The PDK used here is IHP SG13G2 with a modified .lib file: the timing, capacitance and power values were changed, while the .lef, .gds and wire RC files are unchanged. All results below are for the modified .lib, and differ from what the original PDK gives.

File: config.mk
export PLATFORM = ihp-sg13g2
export DESIGN_NAME = demux_arr
export DESIGN_NICKNAME = d
export VERILOG_FILES = /design/src/rtl/demux_arr.sv
export SDC_FILE = /design/constraint.sdc
export NUM_CORES = 1
export LEC_CHECK = 0
export BUFFER_PORTS_ARGS = -buffer_cell sg13g2_buf_2
export CAP_MARGIN = 0
export CORE_ASPECT_RATIO = 1.5
export CORE_MARGIN = 35
export CORE_UTILIZATION = 35
export DETAILED_ROUTE_END_ITERATION = 8
export GPL_TIMING_DRIVEN = 1
export LIB_FILES = /design/modified/sg13g2_stdcell_typ_1p20V_25C.lib
export PLACE_DENSITY = 0.56
export SLEW_MARGIN = 20
export SYNTH_ARGS = -nofsm -noshare
export SYNTH_HDL_FRONTEND = slang
export SYNTH_SLANG_ARGS = --single-unit
File: constraint.sdc
create_clock -name CLK -period 0.8 [get_ports CLK]
set_input_delay 0.04 -clock CLK [delete_from_list [all_inputs] [get_ports CLK]]
set_output_delay 0.04 -clock CLK [all_outputs]
set_load 0.02 [all_outputs]
File: src/rtl/demux_arr.sv
// Registered 1:2 stream demultiplexer for N-element array beats.
// Each output channel is a one-entry holding register with valid/ready flow control.
module demux_arr #(
  parameter int WIDTH   = 2,
  parameter int N       = 2,
  parameter int COUNT_W = 8
) (
  input  logic               CLK,
  input  logic               RESET,
  input  logic [WIDTH-1:0]   I [N-1:0],
  input  logic               S,
  input  logic               I_valid,
  output logic               I_ready,
  output logic [WIDTH-1:0]   O0 [N-1:0],
  output logic               O0_valid,
  input  logic               O0_ready,
  output logic [WIDTH-1:0]   O1 [N-1:0],
  output logic               O1_valid,
  input  logic               O1_ready,
  output logic [COUNT_W-1:0] count0,
  output logic [COUNT_W-1:0] count1
);

  logic load0;
  logic load1;
  logic drain0;
  logic drain1;

  // Ready follows only the selected channel, so a stalled peer never blocks the other.
  always_comb begin
    I_ready = S ? (~O1_valid | O1_ready) : (~O0_valid | O0_ready);
  end

  assign load0  = I_valid & I_ready & ~S;
  assign load1  = I_valid & I_ready &  S;
  assign drain0 = O0_valid & O0_ready;
  assign drain1 = O1_valid & O1_ready;

  // Channel 0: a load wins over a drain, giving bubble-free drain-and-refill.
  always_ff @(posedge CLK) begin
    if (RESET) begin
      O0_valid <= 1'b0;
      count0   <= '0;
      for (int j = 0; j < N; j++) O0[j] <= '0;
    end else begin
      if (load0) begin
        O0_valid <= 1'b1;
        for (int j = 0; j < N; j++) O0[j] <= I[j];
      end else if (drain0) begin
        O0_valid <= 1'b0;
      end
      if (drain0) count0 <= count0 + COUNT_W'(1);
    end
  end

  // Channel 1 mirrors channel 0 and drains independently of it.
  always_ff @(posedge CLK) begin
    if (RESET) begin
      O1_valid <= 1'b0;
      count1   <= '0;
      for (int j = 0; j < N; j++) O1[j] <= '0;
    end else begin
      if (load1) begin
        O1_valid <= 1'b1;
        for (int j = 0; j < N; j++) O1[j] <= I[j];
      end else if (drain1) begin
        O1_valid <= 1'b0;
      end
      if (drain1) count1 <= count1 + COUNT_W'(1);
    end
  end

endmodule

File: ihp-sg13g2_excerpts/config.mk
# Excerpt of ihp-sg13g2/config.mk
# A value set with ?= is a default, which the design's own settings replace.
export DONT_USE_CELLS += \
sg13g2_lgcp_1 \
sg13g2_sighold \
sg13g2_slgcp_1 \
sg13g2_dfrbp_2
export IO_PLACER_V ?= Metal2
export IO_PLACER_H ?= Metal3
export CORE_MARGIN ?= 17.5
export PLACE_DENSITY ?= 0.65
export MIN_ROUTING_LAYER    ?= Metal2
export MAX_ROUTING_LAYER    ?= Metal5
File: ihp-sg13g2_excerpts/tech.lef
# Excerpt of ihp-sg13g2/lef/sg13g2_tech.lef
LAYER Metal1
  TYPE ROUTING ;
  DIRECTION HORIZONTAL ;
  PITCH 0.42 ;
  WIDTH 0.16 ;
END Metal1
LAYER Metal2
  TYPE ROUTING ;
  DIRECTION VERTICAL ;
  PITCH 0.48 ;
  WIDTH 0.20 ;
END Metal2
LAYER Metal3
  TYPE ROUTING ;
  DIRECTION HORIZONTAL ;
  PITCH 0.42 ;
  WIDTH 0.20 ;
END Metal3
LAYER Metal4
  TYPE ROUTING ;
  DIRECTION VERTICAL ;
  PITCH 0.48 ;
  WIDTH 0.20 ;
END Metal4
LAYER Metal5
  TYPE ROUTING ;
  DIRECTION HORIZONTAL ;
  PITCH 0.42 ;
  WIDTH 0.20 ;
END Metal5
# Excerpt of ihp-sg13g2/lef/sg13g2_stdcell.lef
SITE CoreSite
  CLASS CORE ;
  SIZE 0.48 BY 3.78 ;
END CoreSite
File: ihp-sg13g2_excerpts/setRC.tcl
# Excerpt of ihp-sg13g2/setRC.tcl
# kohm/um and pF/um, for estimates until the routed wires are extracted.
set_layer_rc -layer Metal2 -resistance 2.53519E-03 -capacitance 1.69121E-04
set_layer_rc -layer Metal3 -resistance 1.54329E-03 -capacitance 1.82832E-04
set_layer_rc -layer Metal4 -resistance 6.31424E-04 -capacitance 1.66454E-04
set_layer_rc -layer Metal5 -resistance 6.84051E-04 -capacitance 8.57431E-05
set_wire_rc -signal -resistance 2.07259E-03 -capacitance 1.73072E-04
set_wire_rc -clock -resistance 2.48603E-03 -capacitance 1.44812E-04
File: ihp-sg13g2_excerpts/modified/cells.lib
/* modified .lib: these are not the original PDK's values */
/* An excerpt, not the whole library; the values are the modified ones that the flow read. Cells:
   for some kinds of gate, the type with the most instances after synthesis. Some cells of the worst
   setup path after synthesis are included. Delay tables are given for some arcs of that path, cut
   to the rows and columns near its slews and loads. Of an arc's conditions, only those that set its
   delay on the path are kept. The other tables are samples, cut to their first index points. Other
   cells, attributes and tables are omitted. */
/* /design/modified/sg13g2_stdcell_typ_1p20V_25C.lib (modified) */
library (sg13g2_stdcell_typ_1p20V_25C) {
  delay_model : table_lookup;
  capacitive_load_unit (1,pf);
  leakage_power_unit : "1pW";
  time_unit : "1ns";
  voltage_unit : "1V";
  input_threshold_pct_fall : 50;
  input_threshold_pct_rise : 50;
  nom_voltage : 1.2;
  output_threshold_pct_fall : 50;
  output_threshold_pct_rise : 50;
  slew_lower_threshold_pct_fall : 20;
  slew_lower_threshold_pct_rise : 20;
  slew_upper_threshold_pct_fall : 80;
  slew_upper_threshold_pct_rise : 80;
  power_lut_template (POWER_7x7ds1) {
    variable_1 : input_transition_time;
    variable_2 : total_output_net_capacitance;
  }
  lu_table_template (TIMING_DELAY_7x7ds1) {
    variable_1 : input_net_transition;
    variable_2 : total_output_net_capacitance;
  }
  power_lut_template (passive_POWER_7x1ds1) {
    variable_1 : input_transition_time;
  }
  cell (sg13g2_a21oi_1) {
    area : 9.072;
    cell_leakage_power : 64.1071;
    pin (Y) {
      direction : "output";
      function : "!((A1*A2)+B1)";
      max_capacitance : 0.3;
      timing () {
        related_pin : "A1";
        timing_sense : negative_unate;
        timing_type : combinational;
        cell_rise (TIMING_DELAY_7x7ds1) {
          index_1 ("0.0186, 0.0966, 0.174");
          index_2 ("0.001, 0.0234, 0.039");
          values ( \
            "0.0328371, 0.125092, 0.188115", \
            "0.0508535, 0.147813, 0.211133", \
            "0.0607156, 0.166916, 0.231042" \
          );
        }
      }
      internal_power () {
        related_pin : "B1";
        rise_power (POWER_7x7ds1) {
          index_1 ("0.0186, 0.0966");
          index_2 ("0.001, 0.0234, 0.039");
          values ( \
            "0.00132287, 0.00158681, 0.00156246", \
            "0.0012878, 0.00144001, 0.00146834" \
          );
        }
      }
    }
    pin (A1) {
      direction : "input";
      capacitance : 0.00325503;
    }
    pin (A2) {
      direction : "input";
      capacitance : 0.00329345;
    }
    pin (B1) {
      direction : "input";
      capacitance : 0.00310855;
    }
  }
  cell (sg13g2_and4_1) {
    area : 14.5152;
    cell_leakage_power : 56.2063;
    pin (X) {
      direction : "output";
      function : "(A*B*C*D)";
      max_capacitance : 0.3;
      timing () {
        related_pin : "A";
        timing_sense : positive_unate;
        timing_type : combinational;
        cell_rise (TIMING_DELAY_7x7ds1) {
          index_1 ("0.0186, 0.0966, 0.174");
          index_2 ("0.001, 0.0234");
          values ( \
            "0.0728211, 0.125856", \
            "0.0920704, 0.145544", \
            "0.107792, 0.161853" \
          );
        }
      }
    }
    pin (A) {
      direction : "input";
      capacitance : 0.0020854;
    }
    pin (B) {
      direction : "input";
      capacitance : 0.0021963;
    }
    pin (C) {
      direction : "input";
      capacitance : 0.00219225;
    }
    pin (D) {
      direction : "input";
      capacitance : 0.00219925;
    }
  }
  cell (sg13g2_buf_1) {
    area : 7.2576;
    cell_leakage_power : 77.2219;
    pin (X) {
      direction : "output";
      function : "A";
      max_capacitance : 0.3;
      timing () {
        related_pin : "A";
        timing_sense : positive_unate;
        timing_type : combinational;
        cell_rise (TIMING_DELAY_7x7ds1) {
          index_1 ("0.0186, 0.0966");
          index_2 ("0.001, 0.0234, 0.039");
          values ( \
            "0.0332996, 0.0772611, 0.106457", \
            "0.0555928, 0.0999828, 0.129226" \
          );
        }
      }
    }
    pin (A) {
      direction : "input";
      capacitance : 0.00264817;
    }
  }
  cell (sg13g2_dfrbpq_1) {
    area : 48.9888;
    cell_leakage_power : 209.312;
    pin (Q) {
      direction : "output";
      function : "IQ";
      max_capacitance : 0.3;
      timing () {
        related_pin : "CLK";
        timing_sense : non_unate;
        timing_type : rising_edge;
        cell_rise (TIMING_DELAY_7x7ds1) {
          index_1 ("0.0186, 0.0966");
          index_2 ("0.001, 0.0234, 0.039, 0.0648");
          values ( \
            "0.135991, 0.192754, 0.230439, 0.292966", \
            "0.168678, 0.225941, 0.263727, 0.325942" \
          );
        }
      }
    }
    pin (CLK) {
      direction : "input";
      capacitance : 0.00254811;
      internal_power () {
        rise_power (passive_POWER_7x1ds1) {
          index_1 ("0.0186, 0.0966, 0.174");
          values ( \
            "0.00640714, 0.00618309, 0.0061984" \
          );
        }
      }
    }
    pin (D) {
      direction : "input";
      capacitance : 0.00130605;
    }
    pin (RESET_B) {
      direction : "input";
      capacitance : 0.00467973;
    }
    ff (IQ,IQN) {
      clear : "RESET_B'";
      clocked_on : "CLK";
      next_state : "D";
    }
  }
  cell (sg13g2_inv_1) {
    area : 5.4432;
    cell_leakage_power : 24.5712;
    pin (Y) {
      direction : "output";
      function : "!(A)";
      max_capacitance : 0.3;
      timing () {
        related_pin : "A";
        timing_sense : negative_unate;
        timing_type : combinational;
        cell_rise (TIMING_DELAY_7x7ds1) {
          index_1 ("0.0186, 0.0966");
          index_2 ("0.001, 0.0234");
          values ( \
            "0.013984, 0.0577299", \
            "0.0270867, 0.0866177" \
          );
        }
      }
    }
    pin (A) {
      direction : "input";
      capacitance : 0.00243733;
    }
  }
  cell (sg13g2_mux2_1) {
    area : 18.144;
    cell_leakage_power : 155.194;
    pin (X) {
      direction : "output";
      function : "(!S*A0)+(S*A1)";
      max_capacitance : 0.3;
      timing () {
        related_pin : "S";
        timing_sense : negative_unate;
        timing_type : combinational;
        when : "(A0 * !A1)";
        cell_fall (TIMING_DELAY_7x7ds1) {
          index_1 ("0.0186, 0.0966, 0.174");
          index_2 ("0.001, 0.0234, 0.039");
          values ( \
            "0.1095, 0.1617, 0.190241", \
            "0.135874, 0.188018, 0.216654", \
            "0.15268, 0.204731, 0.233485" \
          );
        }
      }
    }
    pin (A0) {
      direction : "input";
      capacitance : 0.00330885;
    }
    pin (A1) {
      direction : "input";
      capacitance : 0.00343269;
    }
    pin (S) {
      direction : "input";
      capacitance : 0.00600987;
    }
  }
  cell (sg13g2_nand3_1) {
    area : 9.072;
    cell_leakage_power : 60.1575;
    pin (Y) {
      direction : "output";
      function : "!(A*B*C)";
      max_capacitance : 0.3;
    }
    pin (A) {
      direction : "input";
      capacitance : 0.00236141;
    }
    pin (B) {
      direction : "input";
      capacitance : 0.00246778;
    }
    pin (C) {
      direction : "input";
      capacitance : 0.00244292;
    }
  }
  cell (sg13g2_nand4_1) {
    area : 10.8864;
    pin (Y) {
      direction : "output";
      function : "!(A*B*C*D)";
      max_capacitance : 0.3;
      timing () {
        related_pin : "C";
        timing_sense : negative_unate;
        timing_type : combinational;
        cell_fall (TIMING_DELAY_7x7ds1) {
          index_1 ("0.0966, 0.174, 0.3294");
          index_2 ("0.001, 0.0234");
          values ( \
            "0.0555652, 0.152164", \
            "0.0650644, 0.16598", \
            "0.0790956, 0.190795" \
          );
        }
      }
    }
    pin (A) {
      direction : "input";
      capacitance : 0.00235424;
    }
    pin (B) {
      direction : "input";
      capacitance : 0.00246848;
    }
    pin (C) {
      direction : "input";
      capacitance : 0.00248384;
    }
    pin (D) {
      direction : "input";
      capacitance : 0.00245946;
    }
  }
  cell (sg13g2_nor2_1) {
    area : 7.2576;
    cell_leakage_power : 61.3634;
    pin (Y) {
      direction : "output";
      function : "!(A+B)";
      max_capacitance : 0.3;
    }
    pin (A) {
      direction : "input";
      capacitance : 0.00285824;
    }
    pin (B) {
      direction : "input";
      capacitance : 0.00274392;
    }
  }
  cell (sg13g2_nor3_2) {
    area : 16.3296;
    pin (Y) {
      direction : "output";
      function : "!(A+B+C)";
      max_capacitance : 0.6;
      timing () {
        related_pin : "A";
        timing_sense : negative_unate;
        timing_type : combinational;
        cell_rise (TIMING_DELAY_7x7ds1) {
          index_1 ("0.0966, 0.174, 0.3294");
          index_2 ("0.001, 0.0468, 0.078");
          values ( \
            "0.0730656, 0.232441, 0.338557", \
            "0.0845267, 0.249178, 0.355325", \
            "0.0989704, 0.279358, 0.387234" \
          );
        }
      }
    }
    pin (A) {
      direction : "input";
      capacitance : 0.00541411;
    }
    pin (B) {
      direction : "input";
      capacitance : 0.00540669;
    }
    pin (C) {
      direction : "input";
      capacitance : 0.00523754;
    }
  }
  cell (sg13g2_o21ai_1) {
    area : 9.072;
    cell_leakage_power : 81.0496;
    pin (Y) {
      direction : "output";
      function : "!((A1+A2)*B1)";
      max_capacitance : 0.3;
      timing () {
        related_pin : "A1";
        timing_sense : negative_unate;
        timing_type : combinational;
        cell_rise (TIMING_DELAY_7x7ds1) {
          index_1 ("0.0186, 0.0966, 0.174");
          index_2 ("0.001, 0.0234, 0.039");
          values ( \
            "0.0461206, 0.154303, 0.228379", \
            "0.0657903, 0.176662, 0.250934", \
            "0.07858, 0.195798, 0.270341" \
          );
        }
      }
      internal_power () {
        related_pin : "B1";
        rise_power (POWER_7x7ds1) {
          index_1 ("0.0186, 0.0966");
          index_2 ("0.001, 0.0234, 0.039");
          values ( \
            "0.00157079, 0.00204713, 0.00204006", \
            "0.00142854, 0.00182821, 0.00186435" \
          );
        }
      }
    }
    pin (A1) {
      direction : "input";
      capacitance : 0.00320297;
    }
    pin (A2) {
      direction : "input";
      capacitance : 0.00317357;
    }
    pin (B1) {
      direction : "input";
      capacitance : 0.00304915;
    }
  }
  cell (sg13g2_tiehi) {
    area : 7.2576;
    cell_leakage_power : 34.259;
    pin (L_HI) {
      direction : "output";
      function : "1";
    }
  }
  cell (sg13g2_xor2_1) {
    area : 14.5152;
    cell_leakage_power : 86.864;
    pin (X) {
      direction : "output";
      function : "(A^B)";
      max_capacitance : 0.3;
      timing () {
        related_pin : "A";
        timing_sense : non_unate;
        timing_type : combinational;
        cell_rise (TIMING_DELAY_7x7ds1) {
          index_1 ("0.0186, 0.0966, 0.174");
          index_2 ("0.001, 0.0234, 0.039");
          values ( \
            "0.0475682, 0.15444, 0.227637", \
            "0.0707451, 0.181251, 0.254686", \
            "0.0849285, 0.20382, 0.27787" \
          );
        }
      }
    }
    pin (A) {
      direction : "input";
      capacitance : 0.00626234;
    }
    pin (B) {
      direction : "input";
      capacitance : 0.00559781;
    }
  }
}
Results with the modified .lib:
## The excerpt's cells in the synthesized netlist

Instances and area:

| cell type | number | area (um^2) |
|---|---|---|
| dfrbpq_1 | 26 | 1273.7 |
| a21oi_1 | 15 | 136.1 |
| nor2_1 | 13 | 94.3 |
| o21ai_1 | 12 | 108.9 |
| nand3_1 | 10 | 90.7 |
| mux2_1 | 6 | 108.9 |
| nand4_1 | 6 | 65.3 |
| nor3_2 | 4 | 65.3 |
| xor2_1 | 4 | 58.1 |
| inv_1 | 4 | 21.8 |
| buf_1 | 3 | 21.8 |
| and4_1 | 2 | 29.0 |
| tiehi | 1 | 7.3 |
| other types (6) | 23 | 230.4 |
| total | 129 | 2311.5 |

## Worst setup path after synthesis, arc by arc

Ideal clock, no wire load.

- Path kind: register to register
- Launch clock arrival: 0.0000 ns

Arc by arc:

| cell type | arc | edge in and out | input transition (ns) | fanout | output load (pF) | cell delay (ns) |
|---|---|---|---|---|---|---|
| dfrbpq_1 | CLK to Q | rise to rise | 0.0000 | 7 | 0.0366 | 0.2167 |
| nand4_1 | C to Y | rise to fall | 0.1357 | 4 | 0.0170 | 0.1309 |
| nor3_2 | A to Y | fall to rise | 0.1190 | 1 | 0.0061 | 0.0942 |
| mux2_1 | S to X | rise to fall | 0.0618 | 1 | 0.0013 | 0.1249 |

- Data arrival time: 0.5666 ns
- Required time: 0.6962 ns
- Slack: 0.1296 ns

Results with the modified .lib:
==> results.yml <==
status:
  status: "complete, no violations"
die:
  start_util_pct: 36.9
  rows: 25
  die_height_um: 170
  taps: 0
  die_x_um: 136
  dieArea_um2: 23100
  ios: 37
  design.core.area_um2: 6260
power:
  power.net_switching_uw: 368
  ir_drop_mv: 5.20
  pwr-share-clk_pct: 26.7
  leakagePower_nw: 128
  p_int_mw: 1.25
  p_sw_share_pct: 22.8
  combPwrFrac_pct: 7.8
  p_per_area_nw_per_um2: 552
  seqPwrFrac_pct: 65.4
global_routing:
  grt_pass1_wl_mm: 7.41
  grt_max_degree: 9
  grt_pass1_vias: 1065
  antenna_found_initial: 0
  track_usage_pct: 2.98
  grt_overflow_total: 0
drt:
  first_pass_iters: 4
  wl_per_cell_um: 24.4
  first_iter_violations: 67
  vias: 1030
  viasPerCell: 5.18
  drt-total-wl_mm: 4.86
  drc: 0
  final_antenna_net_count: 0
timing:
  drv_fanout: 0
  hold_violations: 0
  fin_ws_ps: 96.3
  fin_crit_sh_pct: 88.0
  fmax_mhz: 1420
  relSlewSlack_pct: 93.0
  clock_skew_ps: 1.44
  setup_viol: 0
  tns_ps: 0
  drv_slew: 0
  fin_crit_ps: 704
  worst_pin_slew_ps: 176
  rsz0062_at_grt: "no"
critical_path:
  cp.required_ps: 760
  worst_path_max_delay_cell: "dfrbpq_1"
  cp-end-kind: "output port"
  crit_chain: "nor2b_1 > a21oi_1 > buf_2"
  critical_path_class: "reg2out"
  cpPeakStageDelay_ps: 200
  cp_max_fo: 7
  path_delay_family: "flip-flops"
  critPathBufInv: 1
  critPathArrivalTime_ps: 660
  cp-start-kind: "flop"
layout:
  fillers: 384
  antenna_cells: 0
  syn_to_final_growth_pct: 26.5
  drive_above_1_share_pct: 23.6
  finalNetCount: 209
yosys:
  synth_area_leaders: "dfrbpq_1, a21oi_1, mux2_1"
  avgSynthCellArea_um2: 17.9
  synthCells: 129
  synth-seq-cells: 26
  syn_area_um2: 2310
  synth_top_area_share_pct: 55.1
  yosys_warnings: 1
  seq_area_frac_synth_pct: 55.1
  yosys.area.top_type: "dfrbpq_1"
  netlist-cell-type-count: 19
cts:
  cts_tree: "built"
  root_buffer: "buf_4"
  clkSinkCount: 26
  clk_latency_ps: 130
  cts_buffer_depth: 2
  cts_buffers: 5
  cts_hold_buf: 0
  clk_pin_slew_ps: 30
  cts_resized: 0
  cts_setup_buffers: 0
  htreeDepth: 2
placement:
  io_buffers: 36
  hpwlAfterDp_mm: 3.99
  dp_slack_ps: 132
  place_congestion: 0.529
worst_hold_path:
  hold_class: "in2reg"
job:
  drv_cap: 0
==> state kept, by name, summed over array words and instances, names as in the netlist <==
| name | cells |
|---|---|
| O0_valid | 1 |
| count0 | 8 |
| count1 | 8 |
| O0 | 4 |
| O1_valid | 1 |
| O1 | 4 |
==> per-stage QoR <==
step | instances | hold slack [ps] | utilization, % | power, mW | cell area (um2)
floorplan | 154 | 114 | - | 1.13 | 2490
finish | 199 | 31.2 | 46.7 | 1.61 | 2920
global placement | 192 | 164 | 45.3 | 1.19 | 2840
detailed placement | 192 | 162 | 45.3 | 1.19 | 2840
global route | 199 | 27.1 | 46.7 | 1.71 | 2920
CTS | 199 | 25.3 | 46.7 | 1.65 | 2920
==> final cells by class <==
| class | count | area (um2) | share of cell area, % |
|---|---|---|---|
| Clock buffer | 7 | 87.1 | 2.98 |
| Multi-Input combinational cell | 95 | 987 | 33.8 |
| Tie cell | 26 | 189 | 6.46 |
| Sequential cell | 26 | 1270 | 43.6 |
| Timing Repair Buffer | 41 | 365 | 12.5 |
| Inverter | 4 | 21.8 | 0.745 |
==> cells in the mapped netlist <==
library cell / instances
nor2_1: 13
nand4_1: 6
dfrbpq_1: 26
a21oi_1: 15
nor3_2: 4
and4_1: 2
buf_1: 3
xnor2_1: 2
o21ai_1: 12
xor2_1: 4
tiehi: 1
nand2b_2: 1
nand3_1: 10
nand2b_1: 2
inv_1: 4
nand3b_1: 4
mux2_1: 6
nand2_1: 5
nor2b_1: 9
==> routing by layer <==
layer   vias to the layer above  wire, um  GRT usage, %  share of wire [%]
Metal5                        -         0             0                  0
Metal4                        0        18             0               0.37
Metal3                        6      2270          4.98                 47
Metal2                      437      2560          7.11                 53
Metal1                      587         -             -                  -
==> layout by cell type (no fill, tap or decap), drive strengths merged <==
cell type,instances
a21oi,15
and4,2
buf,48
dfrbpq,26
inv,4
mux2,6
nand2,5
nand2b,3
nand3,10
nand3b,4
nand4,6
nor2,13
nor2b,9
nor3,4
o21ai,12
tiehi,26
xnor2,2
xor2,4
==> path summary, 6_finish.rpt <==
kind            start  depth (start not counted)  slack [ps]        end
max          O1_valid                          3         100    I_ready
min              I[3]                          3          30      O0[3]
max reg2reg  O0_valid                          3         120  count0[7]
min reg2reg     O0[1]                          2         250      O0[1]
==> power by group through the flow <==
stage                     combinational, mW  clock (mW)  sequential [mW]
final                                 0.126       0.432             1.06
after global routing                  0.144       0.511             1.06
after CTS                             0.128       0.466             1.06
after detailed placement              0.127           0             1.07
after global placement                0.125           0             1.06
after floorplan                      0.0540           0             1.08
==> worst register-to-register path: stages, from the launching register on <==
cell	delay [ps]
dfrbpq_1	200
nand4_1	140
nor3_2	100
mux2_1	130
==> cell families after synthesis <==
family                 share of synthesized area [%]
AND/OR/NAND/NOR                                 23.6
AO/OA/AOI/OAI                                   10.6
flip-flops                                      55.1
buffers and inverters                           1.88
XOR/XNOR                                        3.77
multiplexers                                    4.71
other                                          0.314
Power figures use the tool's default switching activity.
